Note: the PDK is modified. The flow below ran on ASAP7 with modified .lib files, in which the cells' delays, pin capacitances and power were randomly rescaled. The results are therefore not those of the original ASAP7. The other PDK files (.lef, .gds, wire RC) are unchanged.

--- src/rtl/sram_port_arb_pkg.sv ---
// Shared definitions for the packet-buffer SRAM port arbiter.
// SRAM geometry, arbiter state encoding and default lock limit.
package sram_port_arb_pkg;

  localparam int SRAM_DW      = 16;
  localparam int SRAM_AW      = 14;
  localparam int DEF_MAX_LOCK = 64;
  localparam int DEF_CW       = 6;

  typedef enum logic {
    ARB_IDLE = 1'b0,
    ARB_LOCK = 1'b1
  } arb_state_e;

endpackage

--- src/rtl/sram_port_arb_rr_pick.sv ---
// Combinational N-way round-robin priority picker.
// Grants the first requesting index at or after ptr_i, searching with wrap-around.
module sram_port_arb_rr_pick #(
  parameter int N  = 4,
  parameter int PW = 2
) (
  input  logic [N-1:0]  req_i,
  input  logic [PW-1:0] ptr_i,
  output logic [N-1:0]  gnt_o
);

  int   idx;
  logic found;

  // Walk the requesters starting at the pointer and keep the first hit.
  always_comb begin
    gnt_o = '0;
    found = 1'b0;
    idx   = 0;
    for (int k = 0; k < N; k++) begin
      idx = int'(ptr_i) + k;
      if (idx >= N) idx = idx - N;
      if (!found && req_i[idx]) begin
        gnt_o[idx] = 1'b1;
        found      = 1'b1;
      end
    end
  end

endmodule

--- src/rtl/sram_port_arb.sv ---
// Round-robin arbiter/sequencer sharing one port of the packet-buffer SRAM.
// Supports locked bursts bounded by a watchdog of MAX_LOCK cycles.
// Optional macro SRAM_ARB_OREG_EN registers the SRAM drive (+1 cycle on
// controls and on read-valid); the default build drives the SRAM combinationally.
// Handshake: a requester holds iReq (with iWr/iAddr/iWData stable) until it
// sees oGnt; the access happens in the oGnt cycle, and a read returns oRVld
// with oRData a fixed latency later. oState exposes the arbiter FSM.
module sram_port_arb
  import sram_port_arb_pkg::*;
#(
  parameter int N        = 4,
  parameter int DW       = SRAM_DW,
  parameter int AW       = SRAM_AW,
  parameter int MAX_LOCK = DEF_MAX_LOCK,
  parameter int CW       = DEF_CW
) (
  input  logic          iClk,
  input  logic          iRst_n,
  input  logic [N-1:0]    iReq,
  input  logic [N-1:0]    iWr,
  input  logic [N-1:0]    iLock,
  input  logic [N*AW-1:0] iAddr,
  input  logic [N*DW-1:0] iWData,
  output logic [N-1:0]  oGnt,
  output logic [N-1:0]  oRVld,
  output logic [DW-1:0] oRData,
  output logic          oCEn,
  output logic          oWEn,
  output logic [DW-1:0] oBWEn,
  output logic [AW-1:0] oAddr,
  output logic [DW-1:0] oWData,
  input  logic [DW-1:0] iRData,
  output arb_state_e    oState
);

  localparam int PW = $clog2(N);

  arb_state_e    state_q, state_d;
  logic [PW-1:0] owner_q, owner_d;
  logic [PW-1:0] ptr_q,   ptr_d;
  logic [CW-1:0] cnt_q,   cnt_d;

  logic [N-1:0]  pick_gnt;
  logic [N-1:0]  gnt;
  logic [PW-1:0] g_idx;
  logic          acc_wr;
  logic [AW-1:0] acc_addr;
  logic [DW-1:0] acc_wdata;
  logic          acc_any;
  logic [AW-1:0] addr_d,  addr_q;
  logic [DW-1:0] wdata_d, wdata_q;
  logic [N-1:0]  rd_pend;
  logic [N-1:0]  rvld1_q;

  sram_port_arb_rr_pick #(.N(N), .PW(PW)) u_pick (
    .req_i (iReq),
    .ptr_i (ptr_q),
    .gnt_o (pick_gnt)
  );

  // Next-state, grant and lock-counter logic of the arbiter FSM.
  always_comb begin
    state_d = state_q;
    owner_d = owner_q;
    ptr_d   = ptr_q;
    cnt_d   = cnt_q;
    gnt     = '0;
    unique case (state_q)
      ARB_IDLE: begin
        gnt = pick_gnt;
        if (|pick_gnt) begin
          if (iLock[g_idx]) begin
            state_d = ARB_LOCK;
            owner_d = g_idx;
            cnt_d   = CW'(1);
          end else begin
            ptr_d = (g_idx == PW'(N-1)) ? '0 : g_idx + PW'(1);
          end
        end
      end
      ARB_LOCK: begin
        gnt[owner_q] = iReq[owner_q];
        if (!iReq[owner_q] || !iLock[owner_q] || cnt_q == CW'(MAX_LOCK-1)) begin
          state_d = ARB_IDLE;
          ptr_d   = (owner_q == PW'(N-1)) ? '0 : owner_q + PW'(1);
          cnt_d   = '0;
        end else begin
          cnt_d = cnt_q + CW'(1);
        end
      end
      default: state_d = ARB_IDLE;
    endcase
    // No access is issued while reset is held.
    if (!iRst_n) gnt = '0;
  end

  // Encode the one-hot grant and select the winning requester's slice.
  always_comb begin
    g_idx = '0;
    for (int i = 0; i < N; i++) begin
      if (gnt[i]) g_idx = PW'(i);
    end
    acc_any   = |gnt;
    acc_wr    = acc_any & iWr[g_idx];
    acc_addr  = iAddr[g_idx*AW +: AW];
    acc_wdata = iWData[g_idx*DW +: DW];
    addr_d    = acc_any ? acc_addr  : addr_q;
    wdata_d   = acc_any ? acc_wdata : wdata_q;
    rd_pend   = gnt & ~iWr;
  end

  // FSM state, pointer, lock counter, held address/data and read pipeline.
  always_ff @(posedge iClk) begin
    if (!iRst_n) begin
      state_q <= ARB_IDLE;
      owner_q <= '0;
      ptr_q   <= '0;
      cnt_q   <= '0;
      addr_q  <= '0;
      wdata_q <= '0;
      rvld1_q <= '0;
    end else begin
      state_q <= state_d;
      owner_q <= owner_d;
      ptr_q   <= ptr_d;
      cnt_q   <= cnt_d;
      addr_q  <= addr_d;
      wdata_q <= wdata_d;
      rvld1_q <= rd_pend;
    end
  end

`ifdef SRAM_ARB_OREG_EN
  logic          cen_q;
  logic          wen_q;
  logic [DW-1:0] bwen_q;
  logic [N-1:0]  rvld2_q;

  // Registered SRAM controls: the SRAM sees the access one cycle after oGnt.
  always_ff @(posedge iClk) begin
    if (!iRst_n) begin
      cen_q   <= 1'b1;
      wen_q   <= 1'b1;
      bwen_q  <= '1;
      rvld2_q <= '0;
    end else begin
      cen_q   <= ~acc_any;
      wen_q   <= ~acc_wr;
      bwen_q  <= acc_wr ? '0 : '1;
      rvld2_q <= rvld1_q;
    end
  end

  assign oCEn   = cen_q;
  assign oWEn   = wen_q;
  assign oBWEn  = bwen_q;
  assign oAddr  = addr_q;
  assign oWData = wdata_q;
  assign oRVld  = rvld2_q & {N{iRst_n}};
`else
  assign oCEn   = ~acc_any;
  assign oWEn   = ~acc_wr;
  assign oBWEn  = acc_wr ? '0 : '1;
  assign oAddr  = addr_d;
  assign oWData = wdata_d;
  assign oRVld  = rvld1_q & {N{iRst_n}};
`endif

  assign oGnt   = gnt;
  assign oRData = iRData;
  assign oState = state_q;

endmodule
--- config.mk ---
export PLATFORM = asap7
export DESIGN_NAME = sram_port_arb
export DESIGN_NICKNAME = d
export VERILOG_FILES = /design/src/rtl/sram_port_arb_pkg.sv /design/src/rtl/sram_port_arb_rr_pick.sv /design/src/rtl/sram_port_arb.sv
export SDC_FILE = /design/constraint.sdc
export NUM_CORES = 1
export LEC_CHECK = 0
export BC_NLDM_LIB_FILES = /design/modified/asap7sc7p5t_AO_RVT_FF_nldm_211120.lib /design/modified/asap7sc7p5t_INVBUF_RVT_FF_nldm_220122.lib /design/modified/asap7sc7p5t_OA_RVT_FF_nldm_211120.lib /design/modified/asap7sc7p5t_SIMPLE_RVT_FF_nldm_211120.lib /design/modified/asap7sc7p5t_SEQ_RVT_FF_nldm_220123.lib
export BUFFER_PORTS_ARGS = -buffer_cell BUFx2_ASAP7_75t_R
export CAP_MARGIN = 20
export CORE_MARGIN = 2
export CORE_UTILIZATION = 51
export CORNER = BC
export DETAILED_ROUTE_END_ITERATION = 10
export PLACE_DENSITY = 0.95
export SLEW_MARGIN = 20
export SYNTH_ARGS = -nofsm -noshare
export SYNTH_HDL_FRONTEND = slang
export SYNTH_HIERARCHICAL = 1
export SYNTH_MINIMUM_KEEP_SIZE = 0
export SYNTH_SLANG_ARGS = --single-unit
--- constraint.sdc ---
# times in ps, capacitances in fF
create_clock -name iClk -period 1210 [get_ports iClk]
set_input_delay 242 -clock iClk [delete_from_list [all_inputs] [get_ports iClk]]
set_output_delay 242 -clock iClk [all_outputs]
set_load 10 [all_outputs]
--- asap7_excerpts/config.mk ---
# From asap7/config.mk (excerpt)
# A value set with ?= is a default, which the design's own settings replace.
export DONT_USE_CELLS          = *x1p*_ASAP7* *xp*_ASAP7*
export DONT_USE_CELLS          += SDF* ICG*
export PLACE_DENSITY ?= 0.60
export MIN_ROUTING_LAYER       ?= M2
export MIN_CLK_ROUTING_LAYER   ?= M4
export MAX_ROUTING_LAYER       ?= M7
--- asap7_excerpts/tech.lef ---
# From asap7/lef/asap7_tech_1x_201209.lef (excerpt)
LAYER M1
  TYPE ROUTING ;
  DIRECTION VERTICAL ;
  PITCH 0.036 ;
  WIDTH 0.018 ;
END M1
LAYER M2
  TYPE ROUTING ;
  DIRECTION HORIZONTAL ;
  WIDTH 0.018 ;
  PITCH 0.045 0.036 ;
END M2
LAYER M3
  TYPE ROUTING ;
  DIRECTION VERTICAL ;
  PITCH 0.036 ;
  WIDTH 0.018 ;
END M3
LAYER M4
  TYPE ROUTING ;
  DIRECTION HORIZONTAL ;
  PITCH 0.048 ;
  WIDTH 0.024 ;
END M4
LAYER M5
  TYPE ROUTING ;
  DIRECTION VERTICAL ;
  PITCH 0.048 ;
  WIDTH 0.024 ;
END M5
LAYER M6
  TYPE ROUTING ;
  DIRECTION HORIZONTAL ;
  PITCH 0.064 ;
  WIDTH 0.032 ;
END M6
LAYER M7
  TYPE ROUTING ;
  DIRECTION VERTICAL ;
  PITCH 0.064 ;
  WIDTH 0.032 ;
  TYPE ROUTING ;
  DIRECTION VERTICAL ;
END M7
# From asap7/lef/asap7sc7p5t_28_R_1x_220121a.lef (excerpt)
SITE asap7sc7p5t
  CLASS CORE ;
  SIZE 0.054 BY 0.270 ;
END asap7sc7p5t
--- asap7_excerpts/setRC.tcl ---
# From asap7/setRC.tcl (excerpt)
# Resistance in kohm and capacitance in fF, per um of wire. Final timing uses extracted values instead.
set_layer_rc -layer M2 -resistance 4.62311E-02 -capacitance 1.84542E-01
set_layer_rc -layer M3 -resistance 3.63251E-02 -capacitance 1.53955E-01
set_layer_rc -layer M4 -resistance 2.03083E-02 -capacitance 1.89434E-01
set_layer_rc -layer M5 -resistance 1.93005E-02 -capacitance 1.71593E-01
set_layer_rc -layer M6 -resistance 1.18619E-02 -capacitance 1.76146E-01
set_layer_rc -layer M7 -resistance 1.25311E-02 -capacitance 1.47030E-01
set_wire_rc -signal -resistance 3.23151E-02 -capacitance 1.73323E-01
set_wire_rc -clock -resistance 5.13971E-02 -capacitance 1.44549E-01
--- asap7_excerpts/modified/cells.lib ---
/* Modified .lib (not the original ASAP7 values) */
/* An excerpt, not the whole library; the values are the modified ones that the flow read. Cells:
   for some kinds of gate, the type with the most instances after synthesis of the first run. Some
   cells of the worst setup path after layout of the first run are included. Delay tables are given
   for some arcs of that path, cut to the rows and columns near its slews and loads. Of an arc's
   conditions, only those that set its delay on the path are kept. The other tables are samples, cut
   to their first index points. All files have the units and conditions of the first. Everything
   else is left out. */
/* /design/modified/asap7sc7p5t_AO_RVT_FF_nldm_211120.lib (modified) */
library (asap7sc7p5t_AO_RVT_FF_nldm_211120) {
  delay_model : table_lookup;
  capacitive_load_unit (1,ff);
  leakage_power_unit : "1pW";
  time_unit : "1ps";
  voltage_unit : "1V";
  nom_voltage : 0.77;
  lu_table_template (delay_template_7x7_x1) {
    variable_1 : input_net_transition;
    variable_2 : total_output_net_capacitance;
  }
  power_lut_template (power_template_7x7_x1) {
    variable_1 : input_transition_time;
    variable_2 : total_output_net_capacitance;
  }
  cell (AO32x1_ASAP7_75t_R) {
    area : 0.11664;
    leakage_power () {
      value : 124.816;
    }
    pin (Y) {
      direction : output;
      function : "(A1 * A2 * A3) + (B1 * B2)";
      timing () {
        related_pin : "B1";
        timing_sense : positive_unate;
        timing_type : combinational;
        when : "(A1 * A2 * !A3 * B2)";
        cell_fall (delay_template_7x7_x1) {
          index_1 ("10, 20, 40");
          index_2 ("5.76, 11.52, 23.04");
          values ( \
            "41.5712, 57.6178, 88.9526", \
            "45.1882, 61.094, 92.363", \
            "51.8553, 67.7251, 99.0034" \
          );
        }
      }
      internal_power () {
        related_pin : "B2";
        when : "(!A1 * !A2 * !A3 * B1)";
        rise_power (power_template_7x7_x1) {
          index_1 ("5, 10, 20");
          index_2 ("0.72, 1.44, 2.88");
          values ( \
            "0.115813, 0.120026, 0.124807", \
            "0.112517, 0.116436, 0.121181", \
            "0.109294, 0.110722, 0.116116" \
          );
        }
      }
    }
    pin (A1) {
      direction : input;
      capacitance : 0.41139;
      rise_capacitance : 0.407764;
      fall_capacitance : 0.41139;
    }
    pin (A2) {
      direction : input;
      capacitance : 0.347605;
      rise_capacitance : 0.347605;
      fall_capacitance : 0.345127;
    }
    pin (A3) {
      direction : input;
      capacitance : 0.382912;
      rise_capacitance : 0.382912;
      fall_capacitance : 0.380236;
    }
    pin (B1) {
      direction : input;
      capacitance : 0.359573;
      rise_capacitance : 0.359018;
      fall_capacitance : 0.359573;
    }
    pin (B2) {
      direction : input;
      capacitance : 0.327886;
      rise_capacitance : 0.327886;
      fall_capacitance : 0.324087;
    }
  }
}
/* /design/modified/asap7sc7p5t_INVBUF_RVT_FF_nldm_220122.lib (modified) */
library (asap7sc7p5t_INVBUF_RVT_FF_nldm_211120) {
  lu_table_template (delay_template_7x7_x1) {
    variable_1 : input_net_transition;
    variable_2 : total_output_net_capacitance;
  }
  power_lut_template (power_template_7x7_x1) {
    variable_1 : input_transition_time;
    variable_2 : total_output_net_capacitance;
  }
  cell (BUFx2_ASAP7_75t_R) {
    area : 0.0729;
    leakage_power () {
      value : 173.087;
    }
    pin (Y) {
      direction : output;
      function : "A";
      timing () {
        related_pin : "A";
        timing_sense : positive_unate;
        timing_type : combinational;
        cell_rise (delay_template_7x7_x1) {
          index_1 ("5, 10, 20");
          index_2 ("2.88, 5.76, 11.52");
          values ( \
            "23.1731, 29.4478, 41.3206", \
            "25.5233, 31.8018, 43.6725", \
            "29.6823, 35.9449, 47.8139" \
          );
        }
      }
      internal_power () {
        related_pin : "A";
        rise_power (power_template_7x7_x1) {
          index_1 ("5, 10");
          index_2 ("1.44, 2.88");
          values ( \
            "0.261356, 0.273283", \
            "0.253533, 0.263919" \
          );
        }
      }
    }
    pin (A) {
      direction : input;
      capacitance : 0.536649;
      rise_capacitance : 0.536649;
      fall_capacitance : 0.536337;
    }
  }
  cell (INVx1_ASAP7_75t_R) {
    area : 0.04374;
    leakage_power () {
      value : 76.9742;
    }
    pin (Y) {
      direction : output;
      function : "!A";
    }
    pin (A) {
      direction : input;
      capacitance : 0.615344;
      rise_capacitance : 0.61531;
      fall_capacitance : 0.615344;
    }
  }
  cell (INVx2_ASAP7_75t_R) {
    area : 0.05832;
    pin (Y) {
      direction : output;
      function : "!A";
      timing () {
        related_pin : "A";
        timing_sense : negative_unate;
        timing_type : combinational;
        cell_rise (delay_template_7x7_x1) {
          index_1 ("80, 160, 320");
          index_2 ("11.52, 23.04");
          values ( \
            "47.3947, 68.9549", \
            "64.2458, 93.1735", \
            "87.3059, 126.826" \
          );
        }
        cell_fall (delay_template_7x7_x1) {
          index_1 ("40, 80, 160");
          index_2 ("1.44, 2.88, 5.76, 11.52");
          values ( \
            "10.2309, 14.6482, 21.3166, 31.302", \
            "12.6408, 18.5011, 27.3638, 41.0131", \
            "15.1853, 22.9476, 34.809, 52.8084" \
          );
        }
      }
    }
    pin (A) {
      direction : input;
      capacitance : 1.1884;
      rise_capacitance : 1.18754;
      fall_capacitance : 1.1884;
    }
  }
}
/* /design/modified/asap7sc7p5t_OA_RVT_FF_nldm_211120.lib (modified) */
library (asap7sc7p5t_OA_RVT_FF_nldm_211120) {
  lu_table_template (delay_template_7x7_x1) {
    variable_1 : input_net_transition;
    variable_2 : total_output_net_capacitance;
  }
  cell (OA211x2_ASAP7_75t_R) {
    area : 0.11664;
    leakage_power () {
      value : 157.114;
    }
    pin (Y) {
      direction : output;
      function : "(A1 * B * C) + (A2 * B * C)";
      timing () {
        related_pin : "B";
        timing_sense : positive_unate;
        timing_type : combinational;
        when : "(A1 * A2 * C)";
        cell_fall (delay_template_7x7_x1) {
          index_1 ("10, 20");
          index_2 ("1.44, 2.88");
          values ( \
            "47.7919, 52.853", \
            "53.2967, 58.3649" \
          );
        }
      }
    }
    pin (A1) {
      direction : input;
      capacitance : 0.514108;
      rise_capacitance : 0.509807;
      fall_capacitance : 0.514108;
    }
    pin (A2) {
      direction : input;
      capacitance : 0.541898;
      rise_capacitance : 0.541564;
      fall_capacitance : 0.541898;
    }
    pin (B) {
      direction : input;
      capacitance : 0.415166;
      rise_capacitance : 0.415166;
      fall_capacitance : 0.408776;
    }
    pin (C) {
      direction : input;
      capacitance : 0.424898;
      rise_capacitance : 0.424898;
      fall_capacitance : 0.417185;
    }
  }
}
/* /design/modified/asap7sc7p5t_SIMPLE_RVT_FF_nldm_211120.lib (modified) */
library (asap7sc7p5t_SIMPLE_RVT_FF_nldm_250407) {
  lu_table_template (delay_template_7x7) {
    variable_1 : input_net_transition;
    variable_2 : total_output_net_capacitance;
  }
  cell (AND3x1_ASAP7_75t_R) {
    area : 0.08748;
    cell_leakage_power : 80.6029;
    leakage_power () {
      value : 80.6029;
    }
    pin (Y) {
      direction : output;
      function : "(A * B * C)";
      timing () {
        related_pin : "A";
        timing_sense : positive_unate;
        timing_type : combinational;
        cell_rise (delay_template_7x7) {
          index_1 ("5, 10");
          index_2 ("0.72, 1.44, 2.88");
          values ( \
            "26.6171, 30.9431, 38.3299", \
            "28.7391, 33.041, 40.4164" \
          );
        }
      }
    }
    pin (A) {
      direction : input;
      capacitance : 0.607589;
      rise_capacitance : 0.606752;
      fall_capacitance : 0.607589;
    }
    pin (B) {
      direction : input;
      capacitance : 0.569576;
      rise_capacitance : 0.569576;
      fall_capacitance : 0.559187;
    }
    pin (C) {
      direction : input;
      capacitance : 0.600238;
      rise_capacitance : 0.600238;
      fall_capacitance : 0.589135;
    }
  }
  cell (NAND2x1_ASAP7_75t_R) {
    area : 0.08748;
    cell_leakage_power : 90.5483;
    leakage_power () {
      value : 90.5483;
    }
    pin (Y) {
      direction : output;
      function : "(!A) + (!B)";
      timing () {
        related_pin : "B";
        timing_sense : negative_unate;
        timing_type : combinational;
        cell_rise (delay_template_7x7) {
          index_1 ("40, 80, 160");
          index_2 ("1.44, 2.88, 5.76");
          values ( \
            "22.9365, 30.7785, 43.0468", \
            "31.1434, 41.4237, 57.6634", \
            "43.2722, 56.963, 78.3354" \
          );
        }
      }
    }
    pin (A) {
      direction : input;
      capacitance : 0.744496;
      rise_capacitance : 0.744496;
      fall_capacitance : 0.721264;
    }
    pin (B) {
      direction : input;
      capacitance : 0.745579;
      rise_capacitance : 0.744469;
      fall_capacitance : 0.745579;
    }
  }
  cell (NOR2x1_ASAP7_75t_R) {
    area : 0.08748;
    cell_leakage_power : 63.7633;
    leakage_power () {
      value : 63.7633;
    }
    pin (Y) {
      direction : output;
      function : "(!A * !B)";
      timing () {
        related_pin : "A";
        timing_sense : negative_unate;
        timing_type : combinational;
        cell_rise (delay_template_7x7) {
          index_1 ("5, 10, 20");
          index_2 ("0.72, 1.44, 2.88");
          values ( \
            "11.5322, 14.743, 21.0228", \
            "13.6037, 16.9169, 23.2282", \
            "16.2724, 20.2227, 27.2355" \
          );
        }
      }
    }
    pin (A) {
      direction : input;
      capacitance : 0.784397;
      rise_capacitance : 0.75798;
      fall_capacitance : 0.784397;
    }
    pin (B) {
      direction : input;
      capacitance : 0.795017;
      rise_capacitance : 0.795017;
      fall_capacitance : 0.793606;
    }
  }
  cell (OR3x1_ASAP7_75t_R) {
    area : 0.08748;
    cell_leakage_power : 176.192;
    leakage_power () {
      value : 176.192;
    }
    pin (Y) {
      direction : output;
      function : "(A) + (B) + (C)";
    }
    pin (A) {
      direction : input;
      capacitance : 0.653695;
      rise_capacitance : 0.653695;
      fall_capacitance : 0.652467;
    }
    pin (B) {
      direction : input;
      capacitance : 0.613187;
      rise_capacitance : 0.60146;
      fall_capacitance : 0.613187;
    }
    pin (C) {
      direction : input;
      capacitance : 0.646268;
      rise_capacitance : 0.633163;
      fall_capacitance : 0.646268;
    }
  }
  cell (OR4x2_ASAP7_75t_R) {
    area : 0.11664;
    pin (Y) {
      direction : output;
      function : "(A) + (B) + (C) + (D)";
      timing () {
        related_pin : "C";
        timing_sense : positive_unate;
        timing_type : combinational;
        cell_fall (delay_template_7x7) {
          index_1 ("10, 20, 40, 80");
          index_2 ("23.04, 46.08");
          values ( \
            "125.418, 179.209", \
            "128.781, 182.66", \
            "135.506, 189.333", \
            "147.312, 201.325" \
          );
        }
      }
    }
    pin (A) {
      direction : input;
      capacitance : 0.656953;
      rise_capacitance : 0.656953;
      fall_capacitance : 0.655805;
    }
    pin (B) {
      direction : input;
      capacitance : 0.61397;
      rise_capacitance : 0.602273;
      fall_capacitance : 0.61397;
    }
    pin (C) {
      direction : input;
      capacitance : 0.611683;
      rise_capacitance : 0.599487;
      fall_capacitance : 0.611683;
    }
    pin (D) {
      direction : input;
      capacitance : 0.629715;
      rise_capacitance : 0.616013;
      fall_capacitance : 0.629715;
    }
  }
  cell (XOR2x2_ASAP7_75t_R) {
    area : 0.16038;
    cell_leakage_power : 195.573;
    leakage_power () {
      value : 195.573;
    }
    pin (Y) {
      direction : output;
      function : "(A * !B) + (!A * B)";
      timing () {
        related_pin : "A";
        timing_sense : non_unate;
        timing_type : combinational;
        cell_rise (delay_template_7x7) {
          index_1 ("5, 10");
          index_2 ("1.44, 2.88");
          values ( \
            "26.5221, 29.4904", \
            "28.2068, 31.1799" \
          );
        }
      }
    }
    pin (A) {
      direction : input;
      capacitance : 0.736911;
      rise_capacitance : 0.679852;
      fall_capacitance : 0.736911;
    }
    pin (B) {
      direction : input;
      capacitance : 0.800488;
      rise_capacitance : 0.800488;
      fall_capacitance : 0.795648;
    }
  }
}
/* /design/modified/asap7sc7p5t_SEQ_RVT_FF_nldm_220123.lib (modified) */
library (asap7sc7p5t_SEQ_RVT_FF_nldm_220123) {
  lu_table_template (delay_template_7x7) {
    variable_1 : input_net_transition;
    variable_2 : total_output_net_capacitance;
  }
  power_lut_template (passive_power_template_7x1) {
    variable_1 : input_transition_time;
  }
  cell (DFFHQNx1_ASAP7_75t_R) {
    area : 0.2916;
    leakage_power () {
      value : 189.879;
    }
    pin (QN) {
      direction : output;
      function : "IQN";
      timing () {
        related_pin : "CLK";
        timing_sense : non_unate;
        timing_type : rising_edge;
        cell_rise (delay_template_7x7) {
          index_1 ("5, 10, 20");
          index_2 ("0.72, 1.44, 2.88");
          values ( \
            "64.1343, 70.4638, 80.8125", \
            "67.1228, 73.3767, 83.7372", \
            "71.9942, 78.3275, 88.6743" \
          );
        }
      }
    }
    pin (CLK) {
      direction : input;
      capacitance : 0.454149;
      rise_capacitance : 0.450181;
      fall_capacitance : 0.454149;
      internal_power () {
        when : "(!D * !QN)";
        fall_power (passive_power_template_7x1) {
          index_1 ("5, 10, 20");
          values ( \
            "0.773734, 0.767489, 0.76193" \
          );
        }
      }
    }
    pin (D) {
      direction : input;
      capacitance : 0.540574;
      rise_capacitance : 0.540574;
      fall_capacitance : 0.538753;
    }
    ff (IQN,IQNN) {
      clocked_on : "CLK";
      next_state : "!D";
    }
  }
}
Results with the modified .lib:
[Cells and area after synthesis of the first run, for the excerpt's cell types]
Instances and area
  BUFx2: count 65, area of all instances 4.738 um2
  AO32x1: count 47, area of all instances 5.482 um2
  INVx1: count 47, area of all instances 2.056 um2
  DFFHQNx1: count 45, area of all instances 13.122 um2
  OA211x2: count 28, area of all instances 3.266 um2
  AND3x1: count 23, area of all instances 2.012 um2
  NOR2x1: count 11, area of all instances 0.962 um2
  NAND2x1: count 10, area of all instances 0.875 um2
  INVx2: count 4, area of all instances 0.233 um2
  OR3x1: count 3, area of all instances 0.262 um2
  XOR2x2: count 1, area of all instances 0.160 um2
  OR4x2: count 1, area of all instances 0.117 um2
  other types (23): count 167, area of all instances 20.558 um2
  total: count 452, area of all instances 53.844 um2

[Slew, load and delay along the final worst setup path of the first run]
Extracted parasitics: loads include the wires, and delays are computed at the effective capacitance, not at the whole load.
Start of the path
  path type: input to output
  input arrival: 242.0 ps
Arcs
  BUFx2: timing arc A->Y, edge in and out rise->rise, input wire delay 0.0 ps, input transition 0.1 ps, fanout 9, output load 6.66 fF, cell delay 28.7 ps, output arrival 270.7 ps
  OR2x2: timing arc B->Y, edge in and out rise->rise, input wire delay 0.1 ps, input transition 35.9 ps, fanout 2, output load 1.58 fF, cell delay 41.4 ps, output arrival 312.2 ps
  NAND2x1: timing arc B->Y, edge in and out rise->fall, input wire delay 0.2 ps, input transition 17.6 ps, fanout 1, output load 0.51 fF, cell delay 8.8 ps, output arrival 321.2 ps
  OA211x2: timing arc B->Y, edge in and out fall->fall, input wire delay 0.0 ps, input transition 10.6 ps, fanout 4, output load 2.85 fF, cell delay 53.0 ps, output arrival 374.2 ps
  AO32x1: timing arc B1->Y, edge in and out fall->fall, input wire delay 0.2 ps, input transition 26.2 ps, fanout 32, output load 18.01 fF, cell delay 76.0 ps, output arrival 450.4 ps
  NAND2x1: timing arc B->Y, edge in and out fall->rise, input wire delay 1.9 ps, input transition 119.9 ps, fanout 3, output load 2.97 fF, cell delay 49.7 ps, output arrival 502.0 ps
  INVx2: timing arc A->Y, edge in and out rise->fall, input wire delay 0.2 ps, input transition 58.1 ps, fanout 4, output load 3.15 fF, cell delay 17.0 ps, output arrival 519.2 ps
  OR4x2: timing arc C->Y, edge in and out fall->fall, input wire delay 0.3 ps, input transition 22.6 ps, fanout 33, output load 24.41 fF, cell delay 129.8 ps, output arrival 649.3 ps
  INVx2: timing arc A->Y, edge in and out fall->rise, input wire delay 1.8 ps, input transition 143.2 ps, fanout 31, output load 22.07 fF, cell delay 80.3 ps, output arrival 731.3 ps
  AO211x2: timing arc C->Y, edge in and out rise->rise, input wire delay 11.7 ps, input transition 130.7 ps, fanout 2, output load 1.25 fF, cell delay 42.3 ps, output arrival 785.3 ps
  OA21x2: timing arc B->Y, edge in and out rise->rise, input wire delay 0.1 ps, input transition 12.9 ps, fanout 1, output load 0.93 fF, cell delay 29.5 ps, output arrival 814.9 ps
  BUFx2: timing arc A->Y, edge in and out rise->rise, input wire delay 0.1 ps, input transition 19.3 ps, fanout 1, output load 10.38 fF, cell delay 44.3 ps, output arrival 859.3 ps
At the end point
  data arrival time: 860.8 ps
  required time: 968.0 ps
  setup slack: 107.2 ps

Results with the modified .lib:
==> results of run 1 <==
==> synth_stat cells, types with 2 or more instances <==
| cell | instances |
|---|---|
| OA21x2 | 21 |
| AO32x1 | 47 |
| DFFHQNx1 | 45 |
| OA211x2 | 28 |
| BUFx6f | 3 |
| BUFx3 | 15 |
| INVx1 | 47 |
| OAI21x1 | 6 |
| OR3x1 | 3 |
| OR2x2 | 2 |
| OR4x1 | 2 |
| AND3x1 | 23 |
| AO221x1 | 17 |
| BUFx4f | 2 |
| AND2x2 | 14 |
| AND4x1 | 4 |
| AO211x2 | 16 |
| AND2x4 | 13 |
| NAND2x1 | 10 |
| AOI21x1 | 9 |
| NOR2x1 | 11 |
| INVx2 | 4 |
| BUFx2 | 65 |
| AOI211x1 | 3 |
| AO21x1 | 32 |
==> registers in the layout, indices dropped and copies added (netlist names) <==
register / cells
ptr_q: 2
cnt_q: 6
addr_q: 14
rvld1_q: 4
oState: 1
owner_q: 2
wdata_q: 16
==> per-layer routing <==
metal  global-route usage, %  share of wire [%]
M2                      17.2                 30
M3                      16.9                 43
M6                    0.0882                  0
M7                         0                  0
M5                      4.96                9.6
M4                      5.28                 17
==> worst max-delay path: stages <==
cell	delay, ps
BUFx2	29
OR2x2	41
NAND2x1	9
OA211x2	53
AO32x1	76
NAND2x1	50
INVx2	17
OR4x2	130
INVx2	80
AO211x2	42
OA21x2	30
BUFx2	44
==> cell usage in the layout, fill, tap and decap left out, types with 13 or more instances in the layout <==
cell and n:
AND2x2 14, AND2x4 13, AND3x1 23, AO211x2 16, AO21x1 32, AO221x1 17, AO32x1 47, BUFx2 195
DFFHQNx1 45, INVx1 47, OA211x2 28, OA21x2 21
==> area by class of cell <==
type / instances / share of cell area [%]
Clock inverter: 2 / 0.228
Sequential cell: 45 / 20.5
Tap cell: 74 / 3.37
Multi-Input combinational cell: 270 / 49.4
Clock buffer: 6 / 0.933
Timing Repair Buffer: 192 / 21.9
Inverter: 52 / 3.71
==> power groups by stage <==
stage | combinational, mW | sequential (mW) | clock (mW)
floorplan | 0.287 | 0.0954 | 0
global placement | 0.308 | 0.0988 | 0
detailed placement | 0.312 | 0.0990 | 0
CTS | 0.313 | 0.0966 | 0.0315
global route | 0.322 | 0.0975 | 0.0331
finish | 0.312 | 0.0966 | 0.0314
==> per-stage QoR <==
step | area (µm²) | worst slack (ps) | power [mW]
final | 64.0 | 107 | 0.440
after global routing | 64.0 | 87.6 | 0.452
after floorplan | 53.8 | 331 | 0.382
after detailed placement | 63.3 | 121 | 0.411
after global placement | 63.3 | 136 | 0.407
after CTS | 64.0 | 119 | 0.441
==> worst max-delay path by stage <==
stage,start,end,slack [ps],cells after the start
global placement,iReq[2],oWData[7],136,12
detailed placement,iReq[2],oWData[4],121,12
floorplan,iReq[3],oAddr[12],331,11
CTS,iReq[2],oWData[4],119,12
global route,iReq[2],oAddr[1],88,12
finish,iReq[2],oAddr[1],107,12
==> cell families (layout without fill, tap and decap cells) <==
group	Yosys count	count (layout)	synth area share, %
AOI/OAI and AO/OA	182	182	42.3
xor gates and xnor gates	1	1	0.298
buffers and inverters	137	252	16.9
DFF	45	45	24.4
and+or+nand+nor	87	87	16.1
==> metrics.yaml, run 1 <==
synth_seq_cells: 45
crit_fanout: 33
required_ps: 968
drt_first_iter_violations: 223
drtPass1Iterations: 4
synth_ff_type: "DFFHQNx1"
drc: 0
avgSynthCellArea_um2: 0.119
hold_end: "cnt_q[0]$_SDFFE_PN0P_"
hold_path_depth: 1
synthDistinctLibCells: 35
outcome: "finished, final reports clean"
nets: 716
grt_setup_unrepaired: "no"
clock_latency_ps: 61
utilization_pct: 62.8
hold_ws_ps: 85.8
p_clk_share_pct: 7.1
cts_buffers: 5
regArea_um2: 13.1
p_seq_share_pct: 21.9
total_leakage_power_nw: 60.8
post_drt_wl_per_cell_um: 2.52
rr_worst_depth: 11
clk_pin_slew_ps: 40
synth.area.top_cells: "DFFHQNx1 24%, AO32x1 10%, BUFx2 8.8%"
tritoncts: "done"
port_buffers: 190
gr-total-overflow: 0
core_um2: 102
ys_seq_area_share_pct: 24.4
cts-resized-gates: 0
fmax_mhz: 907
synth_top_area_share_pct: 24.4
grt_pass1_wl_um: 2430
maxSlewHeadroom_pct: 26.5
arrival_ps: 861
max_cap_violations: 0
grt_pass1_vias: 4498
cts_sinks: 45
ys_async_sr_fraction_pct: 0
tightest_slew_ps: 235
antenna_cells: 0
routed_wl_um: 1610
die_x_um: 14.3
postCtsSetupBuffers: 0
fill_cells: 482
dp_hpwl_um: 1320
routed_via_density: 7.65
synth_nets: 602
die_h_um: 14.3
syn-instance-count: 452
fin_crit_sh_pct: 91.1
drt-m2-wl_um: 486
clockBufferDepth: 2
antenna_left: 0
hold_buffers: 0
cp-end-kind: "output pin"
syn_area_um2: 53.8
start_kind: "primary input"
finalHoldViolCount: 0
syn_to_final_growth_pct: 19.0
hp-class: "reg -> reg"
swShare_pct: 49.4
fin_setup_tns_ps: 0
die-area_um2: 204
p_per_area_nw_per_um2: 6870
track_usage_pct: 9.01
irDropWorstVdd_v: 0.00269
synth_warnings: 33
initial_core_util_pct: 52.8
hp-start: "cnt_q[0]$_SDFFE_PN0P_"
reg2reg_from: "ptr_q[1]$_SDFFE_PN0P_"
p_comb_share_pct: 70.9
dr_wl_m3_um: 700
multi_input_area_um2: 31.6
io_pins: 223
grt_max_degree: 88
htree_levels: 2
fin_cells: 641
power.switching_uw: 218
dpl.cell_count: 633
yosysTopAreaCell: "DFFHQNx1"
m4RoutedLength_um: 271
layout_min_cycle_time_ps: 1103
critical_path_class: "in -> out"
timing.rr.end: "addr_q[2]$_SDFF_PN0_"
r2r_slack_ps: 550
place.gp.congestion: 0.568
cts-root-buf: "BUFx2"
p_int_uw: 223
finalSetupViolations: 0
drive_above_1_share_pct: 54.0
fin_skew_ps: 4.44
drv_slew: 0
vias: 4904
fp-row-count: 37
Power figures use the tool's default switching activity.
==> run 2, diff against run 1 <==
--- a/config.mk
+++ b/config.mk
@@ -8,11 +8,14 @@
 export BC_NLDM_LIB_FILES = /design/modified/asap7sc7p5t_AO_RVT_FF_nldm_211120.lib /design/modified/asap7sc7p5t_INVBUF_RVT_FF_nldm_220122.lib /design/modified/asap7sc7p5t_OA_RVT_FF_nldm_211120.lib /design/modified/asap7sc7p5t_SIMPLE_RVT_FF_nldm_211120.lib /design/modified/asap7sc7p5t_SEQ_RVT_FF_nldm_220123.lib
 export BUFFER_PORTS_ARGS = -buffer_cell BUFx2_ASAP7_75t_R
 export CAP_MARGIN = 20
+export CELL_PAD_IN_SITES_DETAIL_PLACEMENT = 1
+export CELL_PAD_IN_SITES_GLOBAL_PLACEMENT = 1
 export CORE_MARGIN = 2
-export CORE_UTILIZATION = 51
+export CORE_UTILIZATION = 37
 export CORNER = BC
 export DETAILED_ROUTE_END_ITERATION = 10
-export PLACE_DENSITY = 0.95
+export PLACE_DENSITY = 0.87
+export SKIP_LAST_GASP = 1
 export SLEW_MARGIN = 20
 export SYNTH_ARGS = -nofsm -noshare
 export SYNTH_HDL_FRONTEND = slang
Results with the modified .lib:
==> run 2 against run 1 <==
  * Wire length increased by 11%
  * Register-to-register slack about the same
  * Maximum frequency increased by 2.6%
  * Sequential share of layout area decreased by 0.16 points
  * Flip-flop and latch count unchanged
  * Cell area increased by 0.80%
  * Largest cell class unchanged
==> metrics.yaml, run 2 (synthesized netlist as in run 1, its figures left out) <==
outcome: "finished, final reports clean"
cp-startpoint: "iReq[3]"
port_buffers: 190  # unchanged
postCtsSetupBuffers: 0  # unchanged
place.gp.congestion: 0.574  # +1.2%
syn_to_final_growth_pct: 19.9
arrival_ps: 833  # -28 ps
reg2reg_from: "oState$_SDFF_PN0_"
drt-m2-wl_um: 585  # +20%
rr_worst_depth: 10  # -1
finalSetupViolations: 0  # unchanged
die_x_um: 16.1  # +13%
timing.rr.end: "wdata_q[14]$_SDFF_PN0_"
final_common_cell: "BUFx2"
critical_path_class: "in -> out"
tritoncts: "done"
dr_wl_m3_um: 799  # +14%
most-common-layout-cells: "191 x BUFx2, 47 x INVx1, 47 x AO32x1, 45 x DFFHQNx1, 32 x AO21x1"
dp_slack_ps: 148  # +27.2 ps
post-route-worst-setup-slack_ps: 135  # +28.1 ps
antenna_cells: 0  # unchanged
fin_skew_ps: 3.99  # -0.447 ps
r2r_slack_ps: 549  # about the same
layout_min_cycle_time_ps: 1075  # -28.1 ps
initial_core_util_pct: 37.8  # -15 points
core_um2: 142  # +40%
utilization_pct: 45.3  # -17 points
hold_end: "cnt_q[0]$_SDFFE_PN0P_"
clock_latency_ps: 66  # +5 ps
gr-total-overflow: 0  # unchanged
drc: 0  # unchanged
power_uw: 441  # +0.15%
routed_wl_um: 1800  # +11%
antenna_left: 0  # unchanged
track_usage_pct: 8.14  # -0.88 points
place_area_um2: 63.8  # +0.81%
reg_top3: "wdata_q (16), addr_q (14), cnt_q (6)"
routed_via_density: 7.70  # +0.60%
hp-class: "reg -> reg"
hp-start: "cnt_q[0]$_SDFFE_PN0P_"
final_area_um2: 64.6  # +0.80%
largest_reg_flops: 16  # unchanged
fp-row-count: 44  # +19%
irDropWorstVdd_v: 0.00123  # -54%
die-area_um2: 258  # +27%
max_cap_violations: 0  # unchanged
clk_pin_slew_ps: 28  # -12 ps
required_ps: 968  # about the same
htree_levels: 2  # unchanged
start_kind: "primary input"
post_drt_wl_per_cell_um: 2.74  # +8.8%
drive_above_1_share_pct: 54.0  # +0.081 points
hold_ws_ps: 86.5  # +0.710 ps
fin_setup_tns_ps: 0  # unchanged
clockBufferDepth: 2  # unchanged
drtPass1Iterations: 4  # unchanged
cts-root-buf: "BUFx4"
io_pins: 223  # unchanged
grt_setup_unrepaired: "no"
p_per_area_nw_per_um2: 6830  # -0.64%
dp_hpwl_um: 1470  # +11%
die_h_um: 16.1  # +13%
cts_buffers: 5  # unchanged
dpl.cell_count: 648  # +2.4%
nets: 717  # +0.14%
hold_path_depth: 1  # unchanged
cp-end-kind: "output pin"
m4RoutedLength_um: 202  # -25%
cts-resized-gates: 0  # unchanged
fmax_mhz: 930  # +2.6%
hold_buffers: 0  # unchanged
cts_sinks: 45  # unchanged
grt_max_degree: 65  # -26%
grt_pass1_wl_um: 2710  # +12%
fin_crit_sh_pct: 88.8  # -2.3 points
tightest_slew_ps: 173  # -62.4 ps
total_leakage_power_nw: 60.9  # +0.22%
drt_first_iter_violations: 103  # -54%
crit_fanout: 33  # unchanged
finalHoldViolCount: 0  # unchanged
maxSlewHeadroom_pct: 46.0  # +20 points
drv_slew: 0  # unchanged
regMostFlops: "wdata_q"
fin_cells: 656  # +2.3%
vias: 5049  # +3.0%
grt_pass1_vias: 4820  # +7.2%
-- run 2: final cells by class --
class / instances / area, µm²
clock buffer: 7 / 0.656
sequential: 45 / 13.1
tap: 88 / 2.57
fill: 998 / 77.9
multi-input combinational: 270 / 31.6
timing repair buffer: 193 / 14.1
clock inverter: 1 / 0.0875
inverter: 52 / 2.38
-- run 2: metal layers --
layer / GRT usage, % / vias up / part of all wire [%]
M3: 15.5 / 435 / 44
M4: 3.07 / 165 / 11
M6: 0.0476 / 0 / 0
M2: 15.9 / 2594 / 33
M5: 5.41 / 4 / 12
M1: - / 1851 / -
M7: 0 / - / 0
-- run 2: where the power goes --
part           leakage [nW]  total (mW)  switching, mW  internal, mW
Clock                  1.08      0.0309         0.0163        0.0145
Sequential             9.21      0.0968        0.00892        0.0879
Combinational          50.6       0.313          0.193         0.120
Total                  60.9       0.441          0.219         0.222
-- run 2: how the worst max path moves through the flow --
stage,endpoint,depth (start not counted),slack [ps]
5_1_grt,oWData[15],14,110
4_1_cts,oAddr[2],13,147
3_3_place_gp,oWData[15],14,160
2_1_floorplan,oAddr[12],11,331
6_report,oWData[15],14,135
3_5_place_dp,oAddr[2],13,148
-- run 2: critical path, stage by stage --
cell and delay (ps):
BUFx2 28, OAI21x1 16, OA211x2 60, NAND2x1 23, OAI21x1 25, BUFx3 50, NAND2x2 64, INVx4 14
OR4x2 63, BUFx3 47, INVx2 62, AO211x2 38, OA21x2 28, BUFx2 42
==> run 3, diff against run 2 <==
--- a/config.mk
+++ b/config.mk
@@ -14,7 +14,7 @@
 export CORE_UTILIZATION = 37
 export CORNER = BC
 export DETAILED_ROUTE_END_ITERATION = 10
-export PLACE_DENSITY = 0.87
+export PLACE_DENSITY = 0.94
 export SKIP_LAST_GASP = 1
 export SLEW_MARGIN = 20
 export SYNTH_ARGS = -nofsm -noshare
Results with the modified .lib:
==> run 3 against run 2 <==
  * Clock skew fell by 0.28 ps
  * Cell area rose by 0.29%
  * First-iteration DRC count rose by 29%
  * Wire length fell by 1.8%
  * Total power rose by 1.6%
  * Maximum frequency rose by 0.47%
  * Critical endpoint is now oWData[10]
==> metrics.yaml, run 3 (synthesized netlist as in run 1, its figures left out) <==
outcome: "finished, final reports clean"
finalHoldViolCount: 0  # unchanged
max_cap_violations: 0  # unchanged
hp-start: "cnt_q[0]$_SDFFE_PN0P_"
antenna_left: 0  # unchanged
routed_via_density: 7.64  # -0.71%
dr_wl_m3_um: 781  # -2.3%
multi_input_area_um2: 31.6  # unchanged
cts-resized-gates: 0  # unchanged
crit_fanout: 33  # unchanged
vias: 5013  # -0.71%
reg_top3: "wdata_q (16), addr_q (14), cnt_q (6)"
grt_pass1_wl_um: 2620  # -3.5%
r2r_slack_ps: 555  # +6 ps
maxSlewHeadroom_pct: 40.2  # -5.9 points
crit_buf_inv: 6  # unchanged
gr-total-overflow: 0  # unchanged
syn_to_final_growth_pct: 20.3
drc: 0  # unchanged
clk_pin_slew_ps: 28  # about the same
m4RoutedLength_um: 231  # +14%
initial_core_util_pct: 37.8  # unchanged
drt_first_iter_violations: 133  # +29%
tightest_slew_ps: 192  # +18.8 ps
drt-m2-wl_um: 569  # -2.7%
grt_pass1_vias: 4899  # +1.6%
required_ps: 968  # about the same
utilization_pct: 45.5  # +0.13 points
hp-class: "reg -> reg"
post_drt_wl_per_cell_um: 2.69  # -1.8%
final_area_um2: 64.7  # +0.29%
place_area_um2: 63.8  # unchanged
hold_buffers: 0  # unchanged
cts_sinks: 45  # unchanged
hold_end: "cnt_q[0]$_SDFFE_PN0P_"
tritoncts: "done"
arrival_ps: 828  # -5 ps
drv_slew: 0  # unchanged
cp-end-kind: "output pin"
fp-row-count: 44  # unchanged
fin_crit_sh_pct: 88.4  # -0.42 points
core_um2: 142  # unchanged
critical_path_class: "in -> out"
io_pins: 223  # unchanged
cts-root-buf: "BUFx4"
drtPass1Iterations: 4  # unchanged
irDropWorstVdd_v: 0.00113  # -8.2%
finalSetupViolations: 0  # unchanged
die_h_um: 16.1  # unchanged
power_uw: 448  # +1.6%
fin_skew_ps: 3.71  # -0.285 ps
reg2reg_from: "oState$_SDFF_PN0_"
port_buffers: 190  # unchanged
regArea_um2: 13.1  # unchanged
total_leakage_power_nw: 61.4  # +0.78%
most-common-layout-cells: "189 x BUFx2, 47 x INVx1, 47 x AO32x1, 45 x DFFHQNx1, 32 x AO21x1"
grt_setup_unrepaired: "no"
antenna_cells: 0  # unchanged
critical_path.max_stage_delay_ps: 65  # about the same
hold_ws_ps: 84.4  # -2.09 ps
largest_reg_flops: 16  # unchanged
postCtsSetupBuffers: 0  # unchanged
clock_latency_ps: 68  # +2 ps
fill_cells: 991  # -0.70%
nets: 717  # unchanged
crit_chain: "BUFx2 -> OAI21x1 -> OA211x2 -> NAND2x1 -> OAI21x1 -> BUFx3 -> NAND2x2 -> INVx4 -> OR4x2 -> BUFx3 -> INVx2 -> AO211x2 -> OA21x2 -> BUFx2"
routed_wl_um: 1770  # -1.8%
die_x_um: 16.1  # unchanged
cp_slowest_cell: "NAND2x2"
final_common_cell: "BUFx2"
track_usage_pct: 7.86  # -0.27 points
timing.rr.end: "addr_q[13]$_SDFF_PN0_"
p_per_area_nw_per_um2: 6920  # +1.3%
htree_levels: 2  # unchanged
clockBufferDepth: 2  # unchanged
cts_buffers: 5  # unchanged
rr_worst_depth: 10  # unchanged
cp_top_family: "buffers and inverters"
die-area_um2: 258  # unchanged
fin_setup_tns_ps: 0  # unchanged
layout_min_cycle_time_ps: 1070  # -5.08 ps
regMostFlops: "wdata_q"
fmax_mhz: 935  # +0.47%
drive_above_1_share_pct: 54.0  # unchanged
place.gp.congestion: 0.593  # +3.3%
grt_max_degree: 65  # unchanged
hold_path_depth: 1  # unchanged
dp_hpwl_um: 1440  # -2.1%
start_kind: "primary input"
run 3: how the worst max path moves through the flow:
stage                 start         end  cells past startpoint
floorplan           iReq[3]   oAddr[12]                     11
global placement    iReq[2]    oAddr[3]                     13
detailed placement  iReq[2]   oAddr[12]                     13
CTS                 iReq[2]   oAddr[12]                     13
global route        iReq[3]  oWData[15]                     14
finish              iReq[3]  oWData[10]                     14
run 3: cell type report:
class,count,area share [%]
Clock inverter,2,0.293
Multi-Input combinational cell,270,48.8
Timing Repair Buffer,193,21.8
Inverter,52,3.67
Tap cell,88,3.96
Sequential cell,45,20.3
Clock buffer,6,1.15
run 3: report_power, final:
group | switching [mW] | total, mW | leakage [nW] | internal, mW
clock network | 0.0186 | 0.0382 | 1.56 | 0.0196
logic | 0.193 | 0.313 | 50.6 | 0.120
registers | 0.00885 | 0.0968 | 9.21 | 0.0880
run 3: metrics by stage:
stage / instances / setup slack, ps
after floorplan: 452 / 331
after global placement: 648 / 163
after detailed placement: 648 / 151
after CTS: 656 / 150
after global routing: 656 / 116
final: 656 / 140
run 3: routing by layer:
metal / global-route usage (%) / share of wire, %
M5: 4.82 / 10
M3: 15.1 / 44
M7: 0 / 0
M2: 14.6 / 32
M4: 4.15 / 13
M6: 0 / 0
